## config.mk

```make
export PLATFORM = asap7
export DESIGN_NAME = mem_block_copy_master_flat
export DESIGN_NICKNAME = d
export VERILOG_FILES = /design/src/rtl/mem_block_copy_master_if.sv /design/src/rtl/mem_block_copy_master.sv /design/src/flat_wrapper.sv
export SDC_FILE = /design/constraint.sdc
export NUM_CORES = 1
export LEC_CHECK = 0
export BUFFER_PORTS_ARGS = -buffer_cell BUFx2_ASAP7_75t_R
export CAP_MARGIN = 25
export CORE_AREA = 2 2 13 18.7
export CORNER = TC
export DETAILED_ROUTE_END_ITERATION = 8
export DIE_AREA = 0 0 15 20.7
export PLACE_DENSITY = 0.73
export SYNTH_ARGS = -nofsm -noshare
export SYNTH_HDL_FRONTEND = slang
export SYNTH_SLANG_ARGS = --single-unit
```

## constraint.sdc

```tcl
# times in ps, capacitances in fF
create_clock -name clk -period 320 [get_ports clk]
set_input_delay 16 -clock clk [delete_from_list [all_inputs] [get_ports clk]]
set_output_delay 16 -clock clk [all_outputs]
set_load 3 [all_outputs]
```

## src/rtl/mem_block_copy_master_if.sv

```systemverilog
// ============================================================================
//  Module   : mem_block_copy_master_if
//  Brief    : Avalon-MM data-memory port between the block-copy master and the slave.
//  Revision : 1.0
// ============================================================================
`default_nettype none

interface mem_block_copy_master_if #(
    parameter int ADDR_W = 11,
    parameter int DATA_W = 32
);
    logic [ADDR_W-1:0]   av_address;
    logic [DATA_W/8-1:0] av_byteenable;
    logic                av_chipselect;
    logic                av_write;
    logic [DATA_W-1:0]   av_writedata;
    logic [DATA_W-1:0]   av_readdata;
    logic                av_waitrequest;
    logic                av_clken;

    modport master (
        output av_address, av_byteenable, av_chipselect, av_write, av_writedata, av_clken,
        input  av_readdata, av_waitrequest
    );

    modport slave (
        input  av_address, av_byteenable, av_chipselect, av_write, av_writedata, av_clken,
        output av_readdata, av_waitrequest
    );
endinterface

`default_nettype wire

```

## src/rtl/mem_block_copy_master.sv

```systemverilog
// ============================================================================
//  Module   : mem_block_copy_master
//  Brief    : Avalon-MM master copying a block of words between memory regions.
//  Revision : 1.0
// ============================================================================
`default_nettype none

module mem_block_copy_master #(
    parameter int ADDR_W = 11,
    parameter int DATA_W = 32,
    parameter int LEN_W  = 12
) (
    input  wire logic              clk,
    input  wire logic              reset_n,
    input  wire logic              start,
    input  wire logic [ADDR_W-1:0] src_addr,
    input  wire logic [ADDR_W-1:0] dst_addr,
    input  wire logic [LEN_W-1:0]  length,
    output logic                   busy,
    output logic                   done,
    output logic [LEN_W-1:0]       words_copied,
    mem_block_copy_master_if.master av
);

    localparam logic [LEN_W-1:0] c_max_len = LEN_W'(1) << ADDR_W;

    typedef enum logic [2:0] {
        S_IDLE    = 3'd0,
        S_RD      = 3'd1,
        S_RD_DATA = 3'd2,
        S_WR      = 3'd3,
        S_FIN     = 3'd4
    } state_t;

    state_t              state_q, state_d;
    logic [ADDR_W-1:0]   src_q, src_d;
    logic [ADDR_W-1:0]   dst_q, dst_d;
    logic [LEN_W-1:0]    rem_q, rem_d;
    logic [LEN_W-1:0]    cnt_q, cnt_d;
    logic [DATA_W-1:0]   data_q, data_d;
    logic                clken_q;
    logic [LEN_W-1:0]    w_len_clamped;
    logic                w_cs;
    logic                w_wr;

    assign w_len_clamped = (length > c_max_len) ? c_max_len : length;

    always_ff @(posedge clk or negedge reset_n) begin
        if (!reset_n) begin
            state_q <= S_IDLE;
            src_q   <= '0;
            dst_q   <= '0;
            rem_q   <= '0;
            cnt_q   <= '0;
            data_q  <= '0;
            clken_q <= 1'b0;
        end else begin
            state_q <= state_d;
            src_q   <= src_d;
            dst_q   <= dst_d;
            rem_q   <= rem_d;
            cnt_q   <= cnt_d;
            data_q  <= data_d;
            clken_q <= 1'b1;
        end
    end

    always_comb begin
        state_d = state_q;
        src_d   = src_q;
        dst_d   = dst_q;
        rem_d   = rem_q;
        cnt_d   = cnt_q;
        data_d  = data_q;
        w_cs    = 1'b0;
        w_wr    = 1'b0;
        case (state_q)
            S_IDLE: begin
                if (start) begin
                    src_d   = src_addr;
                    dst_d   = dst_addr;
                    rem_d   = w_len_clamped;
                    cnt_d   = '0;
                    state_d = (w_len_clamped == '0) ? S_FIN : S_RD;
                end
            end
            S_RD: begin
                w_cs = 1'b1;
                if (!av.av_waitrequest) state_d = S_RD_DATA;
            end
            S_RD_DATA: begin
                // Slave returns read data exactly one cycle after acceptance.
                data_d  = av.av_readdata;
                state_d = S_WR;
            end
            S_WR: begin
                w_cs = 1'b1;
                w_wr = 1'b1;
                if (!av.av_waitrequest) begin
                    src_d   = src_q + 1'b1;
                    dst_d   = dst_q + 1'b1;
                    rem_d   = rem_q - 1'b1;
                    cnt_d   = cnt_q + 1'b1;
                    state_d = (rem_q == LEN_W'(1)) ? S_FIN : S_RD;
                end
            end
            S_FIN:   state_d = S_IDLE;
            default: state_d = S_IDLE;
        endcase
    end

    assign av.av_chipselect = w_cs;
    assign av.av_write      = w_wr;
    assign av.av_address    = (state_q == S_WR) ? dst_q :
                              (state_q == S_RD) ? src_q : '0;
    assign av.av_byteenable = w_cs ? '1 : '0;
    assign av.av_writedata  = data_q;
    assign av.av_clken      = clken_q;

    assign busy         = (state_q == S_RD) || (state_q == S_RD_DATA) || (state_q == S_WR);
    assign done         = (state_q == S_FIN);
    assign words_copied = cnt_q;

endmodule

`default_nettype wire

```

## src/flat_wrapper.sv

```systemverilog
// flat-port wrapper written by rule: the top's interface ports become plain ports
module mem_block_copy_master_flat 
#(
    parameter int ADDR_W = 11,
    parameter int DATA_W = 32,
    parameter int LEN_W  = 12
)
  (clk, reset_n, start, src_addr, dst_addr, length, busy, done, words_copied, av_av_address, av_av_byteenable, av_av_chipselect, av_av_write, av_av_writedata, av_av_clken, av_av_readdata, av_av_waitrequest);
  mem_block_copy_master_if #(.ADDR_W(ADDR_W), .DATA_W(DATA_W)) av_i ();
  input  wire logic clk;
  input  wire logic reset_n;
  input  wire logic start;
  input  wire logic [ADDR_W-1:0] src_addr;
  input  wire logic [ADDR_W-1:0] dst_addr;
  input  wire logic [LEN_W-1:0] length;
  output logic busy;
  output logic done;
  output logic [LEN_W-1:0] words_copied;
  output wire logic [$bits(av_i.av_address)-1:0] av_av_address;
  output wire logic [$bits(av_i.av_byteenable)-1:0] av_av_byteenable;
  output wire logic [$bits(av_i.av_chipselect)-1:0] av_av_chipselect;
  output wire logic [$bits(av_i.av_write)-1:0] av_av_write;
  output wire logic [$bits(av_i.av_writedata)-1:0] av_av_writedata;
  output wire logic [$bits(av_i.av_clken)-1:0] av_av_clken;
  input wire logic [$bits(av_i.av_readdata)-1:0] av_av_readdata;
  input wire logic [$bits(av_i.av_waitrequest)-1:0] av_av_waitrequest;
  assign av_av_address = av_i.av_address;
  assign av_av_byteenable = av_i.av_byteenable;
  assign av_av_chipselect = av_i.av_chipselect;
  assign av_av_write = av_i.av_write;
  assign av_av_writedata = av_i.av_writedata;
  assign av_av_clken = av_i.av_clken;
  assign av_i.av_readdata = av_av_readdata;
  assign av_i.av_waitrequest = av_av_waitrequest;
  mem_block_copy_master #(.ADDR_W(ADDR_W), .DATA_W(DATA_W), .LEN_W(LEN_W)) u_core (.clk(clk), .reset_n(reset_n), .start(start), .src_addr(src_addr), .dst_addr(dst_addr), .length(length), .busy(busy), .done(done), .words_copied(words_copied), .av(av_i));
endmodule
```

== Word-level counts from Yosys, hierarchy flattened ==
Index checks and enable logic that the tools add are counted.

* Register bits after elaboration: 82
* Input port bits: 70
* Output and inout port bits: 64
* Logic and storage cells: 52

* $add $sub $neg: 4
* Magnitude comparators: 1
* Eq/ne operators: 8
* Mux-type cells: 24
* Reduce and logical (&&, ||, !) cells: 8

{| class="wikitable"
|+ Operators with widths
! cell !! number
|-
| 11-bit 2-to-1 mux || 6
|-
| 12-bit 2-to-1 mux || 5
|-
| 12-bit case mux with 2 select lines || 2
|-
| 11-bit case mux with 2 select lines || 2
|-
| 11-bit by 1-bit adder with 11-bit output, second input constant || 2
|-
| 3-bit 2-to-1 mux || 5
|-
| 12-bit by 1-bit adder with 12-bit output, second input constant || 1
|-
| 12-bit by 1-bit == test with 1-bit output, second input constant || 1
|-
| 12-bit greater-than comparator, second input constant || 1
|-
| 12-bit logical NOT || 1
|-
| 3-bit case mux with 4 select lines || 1
|-
| 12-bit by 1-bit subtractor with 12-bit output, second input constant || 1
|-
| 3-bit by 2-bit == test with 1-bit output, second input constant || 2
|-
| 2-bit inequality test, second input constant || 3
|-
| 3-bit AND reduction || 2
|-
| 4-bit 2-to-1 mux || 1
|-
| 3-bit by 1-bit == test with 1-bit output, second input constant || 1
|-
| 3-bit == test, second input constant || 1
|-
| 3-bit logical NOT || 1
|-
| 1-bit logical OR || 2
|-
| 1-bit 2-to-1 mux || 2
|-
| 2-bit nonzero test || 1
|-
| 2-bit OR reduction || 1
|}

== Depth between registers and ports, before layout ==
* Depth after elaboration: 6
* Gate-level depth with buffers: 7
* Mapped depth without buffers: 5

== Worst setup path before layout ==
OpenSTA, ideal clock, no wires.

* Kind: reg2reg
* Start: register u_core.src_q[1]
* End: register u_core.src_q[9]
* Library setup time: 28.2 ps
* Data arrival time: 234.9 ps
* Required time: 291.8 ps
* Setup slack: 56.9 ps
* Cell stages (with the launch flop): 5
* Buffers on the path: 0
* Clock period less this slack: 263.1 ps
* Path through: DFFASRHQNx1 OR5x1 OR5x1 OA21x2 OAI21x1

* Word-level cells in the longest chain between the ends: 3

{| class="wikitable"
|+ RTL lines
! what !! RTL line !! RTL
|-
| from (decl) || mem_block_copy_master.sv:36 || <nowiki>logic [ADDR_W-1:0] src_q, src_d;</nowiki>
|-
| from (signal assigned) || mem_block_copy_master.sv:59 || <nowiki>src_q <= src_d;</nowiki>
|-
| 11-bit by 1-bit adder with 11-bit output || mem_block_copy_master.sv:100 || <nowiki>src_d = src_q + 1'b1;</nowiki>
|-
| 11-bit 2-to-1 mux || mem_block_copy_master.sv:99 || <nowiki>if (!av.av_waitrequest) begin</nowiki>
|-
| 11-bit case mux with 2 select lines || mem_block_copy_master.sv:77 || <nowiki>case (state_q)</nowiki>
|}

Every way passes these cells. The select of a mux whose other input is x is not followed.
A chain may end at the register's enable or synchronous reset.

== Worst setup path after layout ==
* Start: register u_core.state_q[1]
* End: register u_core.data_q[24], in the netlist u_core.av.av_writedata[24]

* Word-level cells in the longest chain between the ends: 1

{| class="wikitable"
|+ RTL lines
! what !! RTL line !! RTL
|-
| from (decl) || mem_block_copy_master.sv:35 || <nowiki>state_t state_q, state_d;</nowiki>
|-
| from (signal assigned) || mem_block_copy_master.sv:58 || <nowiki>state_q <= state_d;</nowiki>
|-
| 3-bit by 2-bit == test with 1-bit output || mem_block_copy_master.sv:77 ||
|-
| to (signal assigned) || mem_block_copy_master.sv:63 || <nowiki>data_q <= data_d;</nowiki>
|-
| to (decl) || mem_block_copy_master.sv:40 || <nowiki>logic [DATA_W-1:0] data_q, data_d;</nowiki>
|}

Every way passes these cells.

==> results.tsv <==
stage	metric	value	unit
global_route	number of global-route vias before repair	5816	
critical_path	longest individual stage delay on the worst path	66	ps
yosys	fraction of registers with async set or reset after synthesis	100.0	%
critical_path	Worst setup startpoint	u_core.state_q[1]	
worst_hold_path	class of the worst hold path	input port to async pin	
critical_path	Arrival @ worst endpoint	373	ps
critical_path	crit-path most repeated cell	BUFx3	
routing	sum of routed wire segments on M2	671	um
floorplan	die height	20.70	um
timing	Max Freq	3216	MHz
power	Internal	1.005	mW
floorplan	Die Width	15	um
floorplan	core area	179.7	um^2
timing	setup ws final	9.013	ps
clocking	CTS Sinks	82	
routing	routed length on M3	973	um
global_route	GRT Util Overall	7.273	%
timing	fin crit period	311.0	ps
routing	1st-pass router iterations	4	
routing	DR DRC count	0	
place	worst slack, placed	32.98	ps
power	Clk pwr share	10.2	%
global_route	largest net degree at the start of global routing	65	
yosys	Compound-Gate Fraction of Synth Area	24.64	%
timing	total negative slack	0	ps
timing	count of final hold-check violations	0	
finish	Area Growth Syn to Fin	38.11	%
place	Placer Congestion	0.5478	
clocking	Worst-path clk slew	29	ps
clocking	clock root buffer	BUFx4	
global_route	Overflow after GRT	0	
power	Switching Power	767.4	uW
outcome	status	finished clean	
critical_path	Critical Path Source Type	register	
finish	multi-input logic area	32.82	um^2
yosys	synthesized-area fraction occupied by adder cells	0	%
finish	highest-count cells in the layout ignoring fill and taps	BUFx2 (269), INVx1 (87), TIEHIx1 (83)	
yosys	Seq/Total Area, Yosys	43.73	%
finish	Layout Nets	937	
power	switching share of power	43.30	%
timing	Setup Skew	5.686	ps
power	worst vdd ir	7110	uV
timing	Least-Margin Pin Slew	100.4	ps
timing	Slew Limit Fails	0	
critical_path	WS Path Type	register to register	
yosys	mean post-synth cell area	0.1356	um^2
clocking	TritonCTS buffer count	9	
routing	routed length per instance	1.935	um
global_route	first-pass GRT wire length	3014	um
timing	Slew headroom	68.61	%
routing	initial DRC count	139	
critical_path	RR Startpoint	u_core.state_q[1]	
power	PD cells	18050	nW/um^2
yosys	post-synth design cell area	71.08	um^2
run	max-cap violation count	0	
routing	WL M4	198	um
finish	register area	31.08	um^2
timing	RSZ-0062 raised after global routing	false	
critical_path	crit path cell chain	BUFx3, BUFx3, INVx1, BUFx3, AND3x1, BUFx10, NOR2x1, AO21x1, BUFx2	
finish	Fillers	920	
floorplan	Core Rows	61	
clocking	CTS tree	built	
critical_path	r2r setup slk	9	ps
place	hpwl dp	1355	um
finish	fraction of layout cells with a size suffix above 1	41.97	%
routing	DR vias/cell	6.378	
floorplan	Die ar.	310.5	um^2
clocking	Clock Path Buffers	2	
critical_path	R2R Path End	u_core.av.av_writedata[24]	
critical_path	highest-delay cell along the critical path	DFFASRHQNx1	
finish	number of diodes	0	
floorplan	# IOs	134	
routing	final WL	1923	um
yosys	Synth warnings	1	
timing	final setup fails	0	
yosys	Netlist cell types	43	
yosys	#FFs+latches synth	82	
finish	most common cell after layout, fill and taps aside	BUFx2	
yosys	largest family of logic cells by synthesized area	compound AO/OA/AOI/OAI gates	
yosys	top_reg_cell synth	DFFASRHQNx1	
critical_path	CP endpoint	u_core.av.av_writedata[24]	
power	Leak	67.30	nW
power	Combinational Power Share	55.7	%
yosys	XOR/XNOR Fraction of Synth Area	0.4513	%
power	part of the power in registers	34.1	%
yosys	Syn Inst Count	524	
clocking	H-tree levels	3	
floorplan	Starting Density	39.56	%
critical_path	crit-path max FO	64	
clocking	Clk Latency, worst-skew pair	66	ps
place	number of I/O port buffers	133	
critical_path	Worst Path Required	383	ps
critical_path	r2r worst-path depth	9	
timing	fin crit share	97.18	%
routing	Post-DRT Antenna Nets	0	
yosys	Simple-Gate Fraction of Synth Area	21.01	%
routing	vias	6340	
critical_path	Setup crit end kind	register	
[how the worst min path moves through the flow]
stage,end,depth (start not counted),slack [ps],startpoint
after floorplan,u_core.av.av_clken,0,-5,reset_n
after global placement,u_core.av.av_writedata[8],1,31,reset_n
after detailed placement,u_core.av.av_writedata[8],1,31,reset_n
after CTS,u_core.src_q[4],4,0.007,src_addr[4]
after global routing,u_core.dst_q[8],4,0.8,dst_addr[8]
final,u_core.rem_q[9],4,3,reset_n
[registers in the layout (all words and copies together) (netlist names)]
signal	cells
u_core.av.av_writedata	32
u_core.rem_q	12
u_core.words_copied	12
u_core.dst_q	11
u_core.src_q	11
u_core.state_q	3
u_core.av.av_clken	1
[area by class of cell]
type / count / area share (%)
multi-input combinational: 315 / 33.43
sequential: 82 / 31.66
timing repair buffer: 287 / 21.97
inverter: 89 / 4.010
tie: 83 / 3.698
tap: 122 / 3.624
clock buffer: 12 / 1.292
clock inverter: 4 / 0.3119
[power by group through the flow]
stage               Combinational, mW  Sequential [mW]  Clock (mW)
floorplan                       0.744            0.597           0
global placement                0.939            0.611           0
detailed placement              0.943            0.612           0
CTS                             0.976            0.603       0.185
global route                     1.04            0.614       0.194
finish                          0.986            0.604       0.181
[logic make-up (layout without fill, tap and decap cells)]
| kind of cell | count (synthesis) | after routing |
|---|---|---|
| AND/OR/NAND/NOR | 156 | 156 |
| buffers and inverters | 126 | 392 |
| XOR/XNOR | 2 | 2 |
| other | 1 | 83 |
| flip-flops | 82 | 82 |
| AO/OA/AOI/OAI | 157 | 157 |
[metrics by stage]
step	total power, mW	cells	instance area, um^2	hold WS [ps]	util (%)
4_1_cts	1.765	977	96.78	0.007210	53.87
6_report	1.772	994	98.17	2.868	54.64
3_3_place_gp	1.549	842	86.52	30.76	48.16
3_5_place_dp	1.555	842	86.52	30.93	48.16
2_1_floorplan	1.341	606	74.66	-5.163	-
5_1_grt	1.846	994	98.17	0.7565	54.64
[routing by layer]
layer	share of wire, %	track usage (%)	vias to the layer above
M4	10	2.306	80
M2	35	15.67	3369
M5	4.1	2.133	0
M6	0	0	0
M3	51	15.21	471
M1	-	-	2420
M7	0	0	-
[cell usage after synthesis, types with 2 or more instances]
cell | count | area share (%)
OR2x2 | 5 | 0.62
AND2x2 | 14 | 1.7
XNOR2x2 | 2 | 0.45
OR5x1 | 8 | 1.3
OA22x2 | 2 | 0.41
AOI22x1 | 2 | 0.41
NOR3x1 | 4 | 0.90
INVx1 | 88 | 5.4
BUFx2 | 20 | 2.1
NOR2x1 | 45 | 5.5
OAI21x1 | 10 | 1.6
AO31x2 | 3 | 0.98
AND4x1 | 6 | 0.86
AO221x1 | 5 | 1.0
OA21x2 | 8 | 1.1
AOI211x1 | 2 | 0.49
OA31x2 | 2 | 0.62
AO32x1 | 19 | 3.1
AOI21x1 | 7 | 1.1
AND3x1 | 15 | 1.8
NAND3x1 | 3 | 0.68
OAI22x1 | 3 | 0.62
DFFASRHQNx1 | 82 | 44
BUFx3 | 9 | 1.1
OR3x1 | 14 | 1.7
NAND2x1 | 21 | 2.6
OR4x1 | 10 | 1.4
AO21x2 | 2 | 0.29
BUFx6f | 3 | 0.62
BUFx4f | 5 | 0.82
AND5x1 | 8 | 1.3
AO222x2 | 3 | 0.74
AO21x1 | 72 | 8.9
OA211x2 | 13 | 2.1
[worst max-delay path, delay by kind of cell, from the launching register on]
kind,cells,cell delay [ps]
buf+inv,6,142
simple gates,2,55
flops,1,66
compound gates,1,26
[timing repair]
item / CTS / global route
hold endpoints to repair: 81 / 16
pin swaps: 0 / 0
gates resized for setup: 0 / 3
endpoints found under the setup margin: 1 / 12
hold buffers: 118 / 16
setup buffers: 1 / 1
No activity file was read; power rests on OpenSTA's default activity.
